===== src/rtl/car_motion.sv =====
// Car motion controller: moves the car one floor per TRAVEL_CYCLES enabled
// cycles, decides at each floor whether to stop, and pulses the button clears
// for the requests it has served.
module car_motion #(
  parameter int TRAVEL_CYCLES = 100
) (
  input  logic        clk,
  input  logic        reset,
  input  logic        enable,
  input  logic [1:0]  nextDirection,
  input  logic        doorState,
  input  logic [13:0] floorButton,
  input  logic [9:1]  internalButton,
  output logic [2:0]  currentFloor,
  output logic [1:0]  currentDirection,
  output logic        move,
  output logic        arrive,
  output logic [13:0] clearFloor,
  output logic [9:1]  clearInternal
);

  localparam int            CW         = $clog2(TRAVEL_CYCLES);
  localparam logic [CW-1:0] RELOAD     = CW'(TRAVEL_CYCLES - 1);
  localparam logic [CW-1:0] SETTLE_LEN = CW'(1);

  typedef enum logic [1:0] {
    S_IDLE,
    S_TRAVEL,
    S_SETTLE
  } state_t;

  typedef enum logic [1:0] {
    DIR_STOP = 2'b00,
    DIR_DOWN = 2'b01,
    DIR_UP   = 2'b10
  } dir_t;

  state_t        state_q, state_d;
  dir_t          dir_q, dir_d;
  logic [2:0]    floor_q, floor_d;
  logic          move_q, move_d;
  logic [CW-1:0] cnt_q, cnt_d;
  logic          arrive_q, arrive_d;
  logic [13:0]   clr_floor_q, clr_floor_d;
  logic [9:1]    clr_int_q, clr_int_d;

  // Per-floor request vectors, bit k = floor k+1
  logic [6:0] hall_up, hall_dn, car_req, req_all;
  logic       unused_ib;

  assign hall_up   = {floorButton[13], floorButton[11], floorButton[9], floorButton[7],
                      floorButton[5], floorButton[3], floorButton[1]};
  assign hall_dn   = {floorButton[12], floorButton[10], floorButton[8], floorButton[6],
                      floorButton[4], floorButton[2], floorButton[0]};
  assign car_req   = internalButton[7:1];
  assign req_all   = hall_up | hall_dn | car_req;
  assign unused_ib = ^internalButton[9:8];

  logic        going_up;
  logic [2:0]  next_floor, f_idx;
  logic        beyond, endpoint, hall_match, hall_any, no_beyond_stop, stop, clear_both;
  logic [13:0] up_bit, dn_bit;

  // Stop test and clear masks evaluated at the floor the car is about to reach
  always_comb begin
    going_up   = (dir_q == DIR_UP);
    next_floor = going_up ? floor_q + 3'd1 : floor_q - 3'd1;
    f_idx      = next_floor - 3'd1;
    beyond     = 1'b0;
    for (int unsigned k = 0; k < 7; k++) begin
      if (going_up ? (k > 32'(f_idx)) : (k < 32'(f_idx)))
        beyond = beyond | req_all[k[2:0]];
    end
    endpoint       = going_up ? (next_floor == 3'd7) : (next_floor == 3'd1);
    hall_match     = going_up ? hall_up[f_idx] : hall_dn[f_idx];
    hall_any       = hall_up[f_idx] | hall_dn[f_idx];
    no_beyond_stop = hall_any & ~beyond;
    stop           = car_req[f_idx] | hall_match | no_beyond_stop | endpoint;
    clear_both     = endpoint | no_beyond_stop;
    up_bit         = 14'd2 << {f_idx, 1'b0};
    dn_bit         = 14'd1 << {f_idx, 1'b0};
  end

  // Next-state logic; everything holds and pulses drop while enable is low
  always_comb begin
    state_d     = state_q;
    dir_d       = dir_q;
    floor_d     = floor_q;
    move_d      = move_q;
    cnt_d       = cnt_q;
    arrive_d    = 1'b0;
    clr_floor_d = '0;
    clr_int_d   = '0;
    if (enable) begin
      unique case (state_q)
        S_IDLE: begin
          if (!doorState &&
              ((nextDirection == DIR_UP && floor_q != 3'd7) ||
               (nextDirection == DIR_DOWN && floor_q != 3'd1))) begin
            dir_d   = dir_t'(nextDirection);
            move_d  = 1'b1;
            cnt_d   = RELOAD;
            state_d = S_TRAVEL;
          end
        end
        S_TRAVEL: begin
          if (cnt_q != '0) begin
            cnt_d = cnt_q - 1'b1;
          end else begin
            floor_d = next_floor;
            if (stop) begin
              move_d      = 1'b0;
              arrive_d    = 1'b1;
              clr_int_d   = 9'd1 << f_idx;
              clr_floor_d = (going_up ? up_bit : dn_bit) | (clear_both ? (up_bit | dn_bit) : '0);
              cnt_d       = SETTLE_LEN;
              state_d     = S_SETTLE;
            end else begin
              cnt_d = RELOAD;
            end
          end
        end
        S_SETTLE: begin
          // Two cycles: counter runs 1 -> 0, then back to IDLE
          if (cnt_q != '0) cnt_d = cnt_q - 1'b1;
          else             state_d = S_IDLE;
        end
        default: state_d = S_IDLE;
      endcase
    end
  end

  // State registers with synchronous active-high reset
  always_ff @(posedge clk) begin
    if (reset) begin
      state_q     <= S_IDLE;
      dir_q       <= DIR_STOP;
      floor_q     <= 3'd1;
      move_q      <= 1'b0;
      cnt_q       <= '0;
      arrive_q    <= 1'b0;
      clr_floor_q <= '0;
      clr_int_q   <= '0;
    end else begin
      state_q     <= state_d;
      dir_q       <= dir_d;
      floor_q     <= floor_d;
      move_q      <= move_d;
      cnt_q       <= cnt_d;
      arrive_q    <= arrive_d;
      clr_floor_q <= clr_floor_d;
      clr_int_q   <= clr_int_d;
    end
  end

  assign currentFloor     = floor_q;
  assign currentDirection = dir_q;
  assign move             = move_q;
  assign arrive           = arrive_q & enable;
  assign clearFloor       = clr_floor_q & {14{enable}};
  assign clearInternal    = clr_int_q & {9{enable}};

endmodule


===== config.mk =====
export PLATFORM = ihp-sg13g2
export DESIGN_NAME = car_motion
export DESIGN_NICKNAME = d
export VERILOG_FILES = /design/src/rtl/car_motion.sv
export SDC_FILE = /design/constraint.sdc
export NUM_CORES = 1
export LEC_CHECK = 0
export BUFFER_PORTS_ARGS = -buffer_cell sg13g2_buf_2
export CAP_MARGIN = 20
export CELL_PAD_IN_SITES_DETAIL_PLACEMENT = 1
export CELL_PAD_IN_SITES_GLOBAL_PLACEMENT = 1
export CORE_AREA = 18 18 132 123
export DETAILED_ROUTE_END_ITERATION = 8
export DIE_AREA = 0 0 150 141
export PLACE_DENSITY_LB_ADDON = 0.1
export REMOVE_ABC_BUFFERS = 1
export SLEW_MARGIN = 20
export SYNTH_ARGS = -nofsm -noshare
export SYNTH_HDL_FRONTEND = slang
export SYNTH_SLANG_ARGS = --single-unit

===== constraint.sdc =====
create_clock -name clk -period 1.86 [get_ports clk]
set_clock_uncertainty 0.1 [all_clocks]
set_input_delay 0.093 -clock clk [delete_from_list [all_inputs] [get_ports clk]]
set_output_delay 0.093 -clock clk [all_outputs]
set_load 0.03 [all_outputs]

### After elaboration in Yosys (flattened, before gate mapping)

Index checks and enable logic that the tools add are counted.

| word-level totals | value |
|---|---|
| flip-flop bits (word level) | 39 |
| bits of input ports | 29 |
| output and inout bits | 30 |
| word-level logic and storage cells | 123 |

| operators by class | value |
|---|---|
| add/subtract/negate cells | 4 |
| $lt $le $gt $ge | 14 |
| eq/ne operators | 14 |
| shift-type cells | 3 |
| muxes and demuxes | 40 |
| bitwise logic cells | 24 |
| reduce and logical (&&, ||, !) cells | 16 |

Operators by type and width:

| operator | number |
|---|---|
| $mux W14 | 2 |
| $mux W7 | 4 |
| $or A14 B14 Y14 | 2 |
| $mux W1 | 23 |
| $pmux W7 S3 | 1 |
| $and A14 B14 Y14 | 1 |
| $or A7 B7 Y7 | 2 |
| $shl A1 B4 Y14 const A | 1 |
| $shl A2 B4 Y14 const A | 1 |
| $or A1 B1 Y1 | 11 |
| $ne A2 B2 Y1 const B | 5 |
| $reduce_and A5 Y1 | 2 |
| $and A9 B9 Y9 | 1 |
| $bmux W1 S3 | 3 |
| $gt A3 B3 Y1 const A | 3 |
| $lt A3 B3 Y1 const A | 3 |
| $shl A1 B3 Y9 const A | 1 |
| $mux W2 | 4 |
| $reduce_bool A7 Y1 | 1 |
| $sub A7 B1 Y7 const B | 1 |
| $eq A2 B2 Y1 const B | 3 |
| $gt A2 B3 Y1 const A | 2 |
| $lt A1 B3 Y1 const A | 2 |
| $lt A2 B3 Y1 const A | 2 |
| 24 further kinds | 34 |

### Depth between registers and ports, before layout

Gate-level depths: netlist of run 1.

| depth | value |
|---|---|
| depth after elaboration | 25 |
| depth in mapped cells | 13 |
| gate-level depth less buffers | 9 |

### Worst setup path after synthesis of run 1

Ideal clock, no wire load.

| path | value |
|---|---|
| path type | register to register |
| start | register dir_q[1], in the netlist currentDirection[1] |
| end | register state_q[1] |
| library setup time | 126 ps |
| arrival time | 1819 ps |
| required time | 1634 ps |
| setup slack | -185 ps |
| cell stages (with the launch flop) | 14 |
| period minus slack after synthesis | 2045 ps |
| path through | dfrbpq_1 nor2b_2 buf_8 xnor2_1 mux2_1 nand2_1 a21o_1 a221oi_1 buf_2 nor3_2 nand2b_1 buf_4 buf_8 a21oi_1 |

| on the way | value |
|---|---|
| longest elaborated chain between the ends | 24 |
| elaborated cells on any way between the ends | 54 |
| those cells by class | add/sub (1); order compare (13); eq/ne (4); mux (23); bitwise (12); reduce/logical (1) |

RTL lines:

| element | RTL line | source |
|---|---|---|
| start, declared | 39 | `dir_t dir_q, dir_d;` |
| start signal, assigned | 146 | `dir_q <= dir_d;` |
| $eq A2 B2 Y1 * | 66 | `going_up = (dir_q == DIR_UP);` |
| $mux W3 | 67 | `next_floor = going_up ? floor_q + 3'd1 : floor_q - 3'd1;` |
| $sub A3 B1 Y3 | 68 | `f_idx = next_floor - 3'd1;` |
| $lt A1 B3 Y1 | 71 | `if (going_up ? (k > 32'(f_idx)) : (k < 32'(f_idx)))` |
| $mux W1 (2 in series) | 71 |  |
| $or A1 B1 Y1 | 72 | `beyond = beyond \| req_all[k[2:0]];` |
| $mux W1 | 71 |  |
| $or A1 B1 Y1 | 72 |  |
| [7 not listed] | n/a |  |
| $or A1 B1 Y1 | 72 |  |
| $mux W1 | 71 |  |
| $not A1 Y1 | 77 | `no_beyond_stop = hall_any & ~beyond;` |
| $and A1 B1 Y1 | 77 |  |
| $or A1 B1 Y1 | 78 | `stop = car_req[f_idx] \| hall_match \| no_beyond_stop \| endpoint;` |
| $or A1 B1 Y1 * | 78 |  |
| $ne A2 B2 Y1 (no source line) * | n/a |  |
| $reduce_and A5 Y1 (no source line) * | n/a |  |
| end signal, assigned | 145 | `state_q <= state_d;` |
| end, declared | 38 | `state_t state_q, state_d;` |

Every way passes the cells marked *; elsewhere a longest branch is shown, timed or not. The select of a mux whose other input is x is not followed.
A chain may end at the register's enable or synchronous reset.

### Worst setup path in the final report of run 1

| path | value |
|---|---|
| start | register floor_q[1], in the netlist currentFloor[1] |
| end | register state_q[1] |

| on the way | value |
|---|---|
| longest elaborated chain between the ends | 24 |
| elaborated cells on any way between the ends | 62 |
| those cells by class | add/sub (3); order compare (13); eq/ne (6); mux (23); bitwise (12); reduce/logical (5) |

RTL lines:

| element | RTL line | source |
|---|---|---|
| start, declared | 40 | `logic [2:0] floor_q, floor_d;` |
| start signal, assigned | 147 | `floor_q <= floor_d;` |
| $sub A3 B1 Y3 or $add A3 B1 Y3 (tied branches) | 67 |  |
| $mux W3 | 67 |  |
| $sub A3 B1 Y3 | 68 |  |
| $lt A1 B3 Y1 | 71 |  |
| $mux W1 (2 in series) | 71 |  |
| $or A1 B1 Y1 | 72 |  |
| $mux W1 | 71 |  |
| $or A1 B1 Y1 | 72 |  |
| [6 not listed] | n/a |  |
| $mux W1 | 71 |  |
| $or A1 B1 Y1 | 72 |  |
| $mux W1 | 71 |  |
| $not A1 Y1 | 77 |  |
| $and A1 B1 Y1 | 77 |  |
| $or A1 B1 Y1 (2 in series) | 78 |  |
| $ne A2 B2 Y1 (no source line) | n/a |  |
| $reduce_and A5 Y1 (no source line) * | n/a |  |

Marked as above.

==> results.toml, run 1 <==
[status]
outcome = "finished clean"

[synthesis]
ys_seq_area_share_pct = 40.98
yosys_warnings = 1
synth.distinct_cells = 33
synth_cells = 293
synth_area_um2 = 4304
ys_ff_latch = 36
avgSynthCellArea_um2 = 14.69

[global_route]
grt_max_degree = 9
antenna_found_initial = 0
grt_usage_pct = 6.566
grt_pass1_wl_mm = 15.55
overflow = 0
grt_pass1_vias = 2580

[pwr]
powerDensity_nw_per_um2 = 274.7
vdd_ir_drop_max_v = 0.006250
p_leak_uw = 0.3510

[timing]
rsz0062_at_grt = "yes"
timing.final.crit_share_pct = 98.27
maxSlewHeadroom_pct = 87.26
maxSlewViolCount = 0
drv_fanout = 0
setup_slack_ns = 0.03210
tightestPinTransition_ns = 0.3195
max_freq_ghz = 0.5471
setup_viol = 0
min_period_ns = 1.828
hold_viol_final = 0

[worst_setup_path]
crit_top_cell = "buf_8"
worstPathMaxFanout = 5
crit_chain = "buf_8 > and2_1 > mux2_1 > xnor2_1 > a221oi_1 > a21o_1 > a221oi_1 > nor3_2 > nand2b_2 > buf_8 > buf_8 > a21oi_2"
max_stage_delay_ns = 0.23
cpMaxStageDelayCell = "dfrbpq_2"
cp.arrival_ns = 1.83
cp.required_ns = 1.87
start_kind = "flip-flop"
crit_type = "reg2reg"
cp-end-kind = "flip-flop"

[finish]
final_common_cell = "buf_2"
drive_gt1_share_pct = 28.28
layout_common_cells = "buf_2 (67), tiehi (36), buf_1 (34), dfrbpq_1 (31), nor2_1 (29)"
fill_cells = 846
area_delta_synth_final_pct = 33.52
num_antenna_cells = 0
stdcell_count = 435
post-route-util_pct = 49.49
layout.nets = 462

[placed_design]
pre_cts_ws_ns = -0.03652
hpwl_mm = 8.117
port-buffer-count = 55
gp_congestion = 0.5178
placed_cells = 409

[floorplan]
die_w_um = 150
coreArea_um2 = 11610
io_pins = 59
nWellTaps = 0
die_height_um = 141
die_area_um2 = 21150
rows = 27
start_util_pct = 37.07

[routing]
wire_per_inst_um = 23.33
drc_errors = 0
vias_per_cell = 5.487
first_iter_violations = 87
firstDrtPassIters = 4
routed_wl_mm = 10.15
num_vias = 2387
ant_nets = 0

[clocking]
cts_tree = "built"
clock_sinks = 36
h-tree-depth = 3
clk_pin_slew_ns = 0.04
cts_buffers = 9
insertion_delay_ns = 0.23
clockBufferDepth = 2
cts-root-buf = "buf_4"

[job]
drv_cap = 0

[min_path]
hp-class = "in2reg"
report_power, final:
part | internal (uW) | switching, uW
Sequential | 1050 | 6.90
Clock | 183 | 184
Combinational | 62.7 | 86.5
worst paths after layout:
check / startpoint / endpoint / slack [ns] / cells past startpoint
worst max-delay path: currentFloor[1] / state_q[1] / 0.03 / 12
worst min-delay path: reset / state_q[1] / 0.09 / 3
worst min register to register: cnt_q[3] / cnt_q[3] / 0.22 / 2
worst max register to register: currentFloor[1] / state_q[1] / 0.03 / 12
timing repair:
item | CTS | global route
hold endpoints to repair | 3 | 0
setup endpoints to repair | 15 | 33
gates resized for setup | 3 | 43
pin swaps | 1 | 31
setup buffers | 0 | 11
hold buffers | 2 | 0
layer usage:
| metal | up-vias | wire [um] | global-route usage (%) |
|---|---|---|---|
| Metal1 | 1295 | - | - |
| Metal2 | 1085 | 5192 | 14.82 |
| Metal3 | 7 | 4931 | 11.71 |
| Metal4 | 0 | 24 | 0 |
| Metal5 | - | 0 | 0 |
sequential cells by signal, indices dropped and copies added, names as in the netlist:
signal / cells
clr_int_q: 6
currentDirection: 2
arrive_q: 1
state_q: 2
clr_floor_q: 14
move: 1
cnt_q: 7
currentFloor: 3
per-stage QoR:
stage           TNS [ns]  hold slack [ns]  total power, uW  cell area [um2]
2_1_floorplan     -14.49          0.04572             1145             4375
3_5_place_dp    -0.08344           0.2025             1209             5238
5_1_grt          -0.9470          0.08655             1642             5746
3_3_place_gp   -0.006771           0.1864             1206             5238
6_report               0          0.09455             1579             5746
4_1_cts                0          0.08510             1583             5434
worst max-delay path: cells and delay by family (launching register included):
family / cells / cell delay (ns)
DFF: 1 / 0.23
xor gates and xnor gates: 1 / 0.10
buffers and inverters: 3 / 0.28
muxes: 1 / 0.11
AOI/OAI and AO/OA: 4 / 0.54
and+or+nand+nor: 3 / 0.34
cell families after synthesis:
group	after synthesis	share of synthesized area, %
xor gates and xnor gates	7	2.361
DFF	36	40.98
muxes	5	2.572
other	2	0.3373
AOI/OAI and AO/OA	66	15.89
buffers and inverters	29	5.607
and+or+nand+nor	148	32.25
Yosys cell counts (all sizes together):
library cell	instances	area, um2
nor2b	8	79.83
a22oi	6	65.09
nor4	8	130.6
nand3b	2	25.40
and4	4	58.06
dfrbpq	36	1764
tielo	1	7.258
a221oi	9	130.6
mux4	1	38.10
or3	3	38.10
xnor2	7	101.6
nand2b	11	99.79
o21ai	25	226.8
nand4	1	10.89
a21oi	19	172.4
a21o	7	88.91
tiehi	1	7.258
inv	9	50.80
nand2	24	174.2
nor3	21	234.1
and2	24	217.7
or2	4	36.29
nand3	4	36.29
nor2	34	246.8
buf	20	190.5
mux2	4	72.58
layout make-up:
type,count,area (um2),share of cell area (%)
Clock inverter,4,21.77,0.3789
Timing Repair Buffer,113,1105,19.23
Clock buffer,9,130.6,2.273
Sequential cell,36,1773,30.85
Tie cell,38,275.8,4.799
Multi-Input combinational cell,226,2388,41.55
Inverter,9,52.62,0.9157
(Power assumes the default switching activity.)
==> run 2, diff against run 1 <==
--- a/config.mk
+++ b/config.mk
@@ -7,11 +7,11 @@
 export LEC_CHECK = 0
 export BUFFER_PORTS_ARGS = -buffer_cell sg13g2_buf_2
 export CAP_MARGIN = 20
-export CELL_PAD_IN_SITES_DETAIL_PLACEMENT = 1
+export CELL_PAD_IN_SITES_DETAIL_PLACEMENT = 0
 export CELL_PAD_IN_SITES_GLOBAL_PLACEMENT = 1
-export CORE_AREA = 18 18 132 123
+export CORE_AREA = 18 18 136 128
 export DETAILED_ROUTE_END_ITERATION = 8
-export DIE_AREA = 0 0 150 141
+export DIE_AREA = 0 0 154 146
 export PLACE_DENSITY_LB_ADDON = 0.1
 export REMOVE_ABC_BUFFERS = 1
 export SLEW_MARGIN = 20
==> results.toml, run 2 (synthesis results as in run 1) <==
[finish]
num_antenna_cells = 0
layout_common_cells = "buf_2 (63), buf_1 (47), tiehi (36), dfrbpq_1 (33), nor2_1 (32)"
area_delta_synth_final_pct = 34.82
regMostFlops = "clr_floor_q"
final_common_cell = "buf_2"
layout.nets = 473
largest_register_ffs = 14
stdcell_count = 446
fill_cells = 810
drive_gt1_share_pct = 24.89
reg_top3 = "clr_floor_q x14, cnt_q x7, clr_int_q x6"

[floorplan]
nWellTaps = 0
die_height_um = 146
die_w_um = 154
coreArea_um2 = 12450
start_util_pct = 34.58
die_area_um2 = 22480
rows = 28
io_pins = 59

[clocking]
cts_buffers = 9
clock_sinks = 36
insertion_delay_ns = 0.23
cts-root-buf = "buf_4"
h-tree-depth = 3
clockBufferDepth = 2
clk_pin_slew_ns = 0.04
cts_tree = "built"

[routing]
drc_errors = 0
ant_nets = 0
routed_wl_mm = 9.918
num_vias = 2383
vias_per_cell = 5.343
wire_per_inst_um = 22.24
first_iter_violations = 74
firstDrtPassIters = 4

[pwr]
seqPwrFrac_pct = 66.9
switching_share_pct = 17.68
p_switching_uw = 280.2
p_leak_uw = 0.4335
powerDensity_nw_per_um2 = 273.1
power.share.clock_pct = 23.6
vdd_ir_drop_max_v = 0.004856
p_int_uw = 1304
combPwrFrac_pct = 9.5

[timing]
timing.final.crit_share_pct = 96.96
drv_fanout = 0
max_freq_ghz = 0.5545
setup_viol = 0
min_period_ns = 1.804
tightestPinTransition_ns = 0.2788
hold_viol_final = 0
rsz0062_at_grt = "yes"
maxSlewViolCount = 0
worst_hold_slack_ns = 0.2075
maxSlewHeadroom_pct = 88.88

[worst_setup_path]
path_buf_inv = 3
reg2reg_slack_ns = 0.06
max_stage_delay_ns = 0.23
cp-end-kind = "flip-flop"
crit_path_start = "currentDirection[1]"
rr_worst_depth = 12
cpMaxStageDelayCell = "a221oi_1"
cp.depth = 12
worstPathMaxFanout = 8
crit_chain = "nor2b_2 > xnor2_1 > buf_8 > nand3_1 > nor2b_2 > a21o_1 > a221oi_1 > nor3_2 > nand2b_2 > buf_8 > buf_16 > nor3_2"
r2r-start = "currentDirection[1]"
critical_path.top_delay_family = "simple AND/OR/NAND/NOR gates"
r2r_end = "clr_floor_q[8]"
cp.arrival_ns = 1.81
start_kind = "flip-flop"
cp.required_ns = 1.86
crit_type = "reg2reg"

[placed_design]
placed_cells = 421
port-buffer-count = 55
gp_congestion = 0.5339
hpwl_mm = 7.999

[status]
outcome = "finished clean"

[job]
drv_cap = 0

[global_route]
grt_pass1_vias = 2564
grt_pass1_wl_mm = 15.42
grt_usage_pct = 6.028
use_metal3_pct = 10.77
top_usage_layer = "Metal2"
grt_util_metal4_pct = 0
grt_max_degree = 9
overflow = 0
grt.metal2_usage_pct = 13.62
antenna_found_initial = 0

[min_path]
min_from = "doorState"
worstHoldPathCells = 7
hp-class = "in2reg"
hold_end = "cnt_q[6]"
==> run 2: power groups by stage <==
stage          Clock, uW  Combinational [uW]  Sequential [uW]
3_5_place_dp           0                 139             1070
3_3_place_gp           0                 139             1070
2_1_floorplan          0                69.8             1070
5_1_grt              420                 168             1060
4_1_cts              387                 144             1060
6_report             373                 151             1060
==> run 2: how the worst max path moves through the flow <==
stage,to,slack [ns]
after global routing,clr_floor_q[8],-0.05
final,clr_floor_q[8],0.06
after floorplan,clr_floor_q[5],-0.73
after CTS,clr_floor_q[5],0.0004
after global placement,clr_floor_q[5],0.02
after detailed placement,clr_floor_q[5],-0.03
==> run 2: final cells by class <==
class / count / area, um2 / area share (%)
tie cells: 38 / 275.8 / 4.753
inverters: 9 / 50.80 / 0.8755
repair buffers: 124 / 1207 / 20.79
clock buffers: 9 / 130.6 / 2.251
flip-flops and latches: 36 / 1769 / 30.49
multi-input cells: 226 / 2348 / 40.46
clock inverters: 4 / 21.77 / 0.3752
==> run 2: repair_timing <==
item                                   CTS  global route
endpoints found under the hold margin    7             0
gates resized for setup                  5            21
pin swaps                                2            17
setup buffers                            3             7
setup endpoints to repair               14            32
hold buffers                             3             0
==> run 2: metal layers <==
metal   vias up  wire (um)
Metal1     1317          -
Metal2     1052       4974
Metal3       14       4889
Metal4        0         55
Metal5        -          0
==> run 2: stage by stage <==
step,util (%),cell area (um2),TNS [ns],total power [uW],worst slack [ns]
after floorplan,-,4375,-14.49,1145,-0.7347
after global placement,43.37,5398,0,1210,0.02301
after detailed placement,43.37,5398,-0.02644,1211,-0.02639
after CTS,45.29,5637,0,1591,0.0003786
after global routing,46.62,5802,-0.6482,1647,-0.05309
final,46.62,5802,0,1584,0.05646
==> run 2: tightest hold or removal path, stage by stage <==
cell,delay [ns]
buf_2,0.05
a21oi_1,0.06
buf_1,0.08
nand2_1,0.04
nor2_1,0.06
a221oi_1,0.08
nor2_1,0.04
==> run 3, diff against run 2 <==
--- a/config.mk
+++ b/config.mk
@@ -10,9 +10,11 @@
 export CELL_PAD_IN_SITES_DETAIL_PLACEMENT = 0
 export CELL_PAD_IN_SITES_GLOBAL_PLACEMENT = 1
 export CORE_AREA = 18 18 136 128
+export CTS_CLUSTER_SIZE = 6
 export DETAILED_ROUTE_END_ITERATION = 8
 export DIE_AREA = 0 0 154 146
 export PLACE_DENSITY_LB_ADDON = 0.1
+export RECOVER_POWER = 25
 export REMOVE_ABC_BUFFERS = 1
 export SLEW_MARGIN = 20
 export SYNTH_ARGS = -nofsm -noshare
==> results.toml, run 3 (synthesis results as in run 1) <==
[status]
outcome = "finished clean"

[clocking]
insertion_delay_ns = 0.23
clk_pin_slew_ns = 0.04
clockBufferDepth = 2
h-tree-depth = 3
cts_tree = "built"
clock_sinks = 36
cts-root-buf = "buf_4"
cts_buffers = 9

[routing]
first_iter_violations = 82
ant_nets = 0
wl_metal3_mm = 4.913
num_vias = 2403
drc_errors = 0
wl_metal2_mm = 4.865
firstDrtPassIters = 4
routed_wl_mm = 9.896
wire_per_inst_um = 22.19
dr_wl_metal4_um = 117
vias_per_cell = 5.388

[floorplan]
start_util_pct = 34.58
nWellTaps = 0
coreArea_um2 = 12450
die_area_um2 = 22480
die_w_um = 154
die_height_um = 146
io_pins = 59
rows = 28

[pwr]
power_uw = 1582
powerDensity_nw_per_um2 = 273.3
p_leak_uw = 0.4337
vdd_ir_drop_max_v = 0.003648

[global_route]
grt_usage_pct = 6.028
grt_util_metal4_pct = 0
grt_max_degree = 9
grt_pass1_vias = 2564
grt_pass1_wl_mm = 15.42
use_metal3_pct = 10.77
top_usage_layer = "Metal2"
overflow = 0
antenna_found_initial = 0
grt.metal2_usage_pct = 13.62

[worst_setup_path]
crit_chain = "nor2b_2 > xnor2_1 > buf_8 > nand3_1 > nor2b_2 > a21o_1 > a221oi_1 > nor3_2 > nand2b_2 > buf_8 > buf_16 > nor3_2"
crit_type = "reg2reg"
critical_path.top_delay_family = "simple AND/OR/NAND/NOR gates"
path_buf_inv = 3
max_stage_delay_ns = 0.22
start_kind = "flip-flop"
cp.required_ns = 1.86
worstPathMaxFanout = 8
cp.arrival_ns = 1.79
cp-end-kind = "flip-flop"
cpMaxStageDelayCell = "a221oi_1"

[finish]
fill_cells = 812
largest_register_ffs = 14
multi_input_area_um2 = 2348
seq_area_um2 = 1769
drive_gt1_share_pct = 23.32
num_antenna_cells = 0
regMostFlops = "clr_floor_q"
layout_common_cells = "buf_2 (56), buf_1 (54), tiehi (36), dfrbpq_1 (33), nor2_1 (32)"
stdcell_area_um2 = 5790
layout.nets = 473
area_delta_synth_final_pct = 34.53
final_common_cell = "buf_2"
reg_top3 = "clr_floor_q x14, cnt_q x7, clr_int_q x6"

[placed_design]
hpwl_mm = 7.999
placed_area_um2 = 5398
gp_congestion = 0.5339
port-buffer-count = 55

[timing]
min_period_ns = 1.785
tightestPinTransition_ns = 0.2770
worst_hold_slack_ns = 0.2174
maxSlewHeadroom_pct = 88.95
max_freq_ghz = 0.5601
rsz0062_at_grt = "yes"
drv_fanout = 0
maxSlewViolCount = 0
hold_viol_final = 0
timing.final.crit_share_pct = 95.99
setup_viol = 0

[job]
drv_cap = 0

[min_path]
hp-class = "in2reg"
==> run 3: changes by cell type in the layout (fill, tap and decap cells not counted) <==
cell / previous run / this run
buf_2: 63 / 56
buf_1: 47 / 54
==> run 3: metal layers <==
metal | up-vias | part of all wire (%)
Metal4 | 0 | 1.2
Metal2 | 1060 | 49
Metal5 | - | 0
Metal1 | 1317 | -
Metal3 | 26 | 50
==> run 3: repair_timing <==
item,in CTS,in global routing
pin swaps,2,17
hold buffers,3,0
endpoints found under the hold margin,7,0
setup buffers,3,7
gates cloned,0,0
resized for setup,5,21
endpoints found under the setup margin,14,32
==> run 3: power breakdown <==
part / switching, uW / internal, uW
clock: 187 / 184
combinational: 85.0 / 65.8
sequential: 5.86 / 1050
total: 278 / 1300
==> run 3: through the flow <==
stage,worst slack [ns],TNS [ns],std cells,utilization [%]
floorplan,-0.7347,-14.49,309,-
detailed placement,-0.02639,-0.02644,421,43.37
finish,0.07462,0,446,46.52
global placement,0.02301,0,421,43.37
CTS,0.0003786,0,440,45.29
global route,-0.05309,-0.6482,446,46.52
==> run 3: final cells by class <==
type                    instances  area share (%)
flip-flops and latches         36           30.55
multi-input cells             226           40.55
repair buffers                124           20.62
tie cells                      38           4.763
clock inverters                 4          0.3761
inverters                       9          0.8775
clock buffers                   9           2.256
==> run 3: worst paths after layout <==
path | startpoint | to | slack (ns) | cells past startpoint
setup / recovery | currentDirection[1] | clr_floor_q[8] | 0.07 | 12
setup reg to reg | currentDirection[1] | clr_floor_q[8] | 0.07 | 12
hold / removal | doorState | cnt_q[6] | 0.22 | 7
hold reg to reg | cnt_q[3] | cnt_q[3] | 0.22 | 2
==> run 3: worst reg2reg max path: stages (launching register included) <==
cell and delay [ns]:
dfrbpq_1 0.18, nor2b_2 0.13, xnor2_1 0.13, buf_8 0.12
nand3_1 0.08, nor2b_2 0.09, a21o_1 0.12, a221oi_1 0.22
nor3_2 0.09, nand2b_2 0.14, buf_8 0.11, buf_16 0.08
nor3_2 0.07
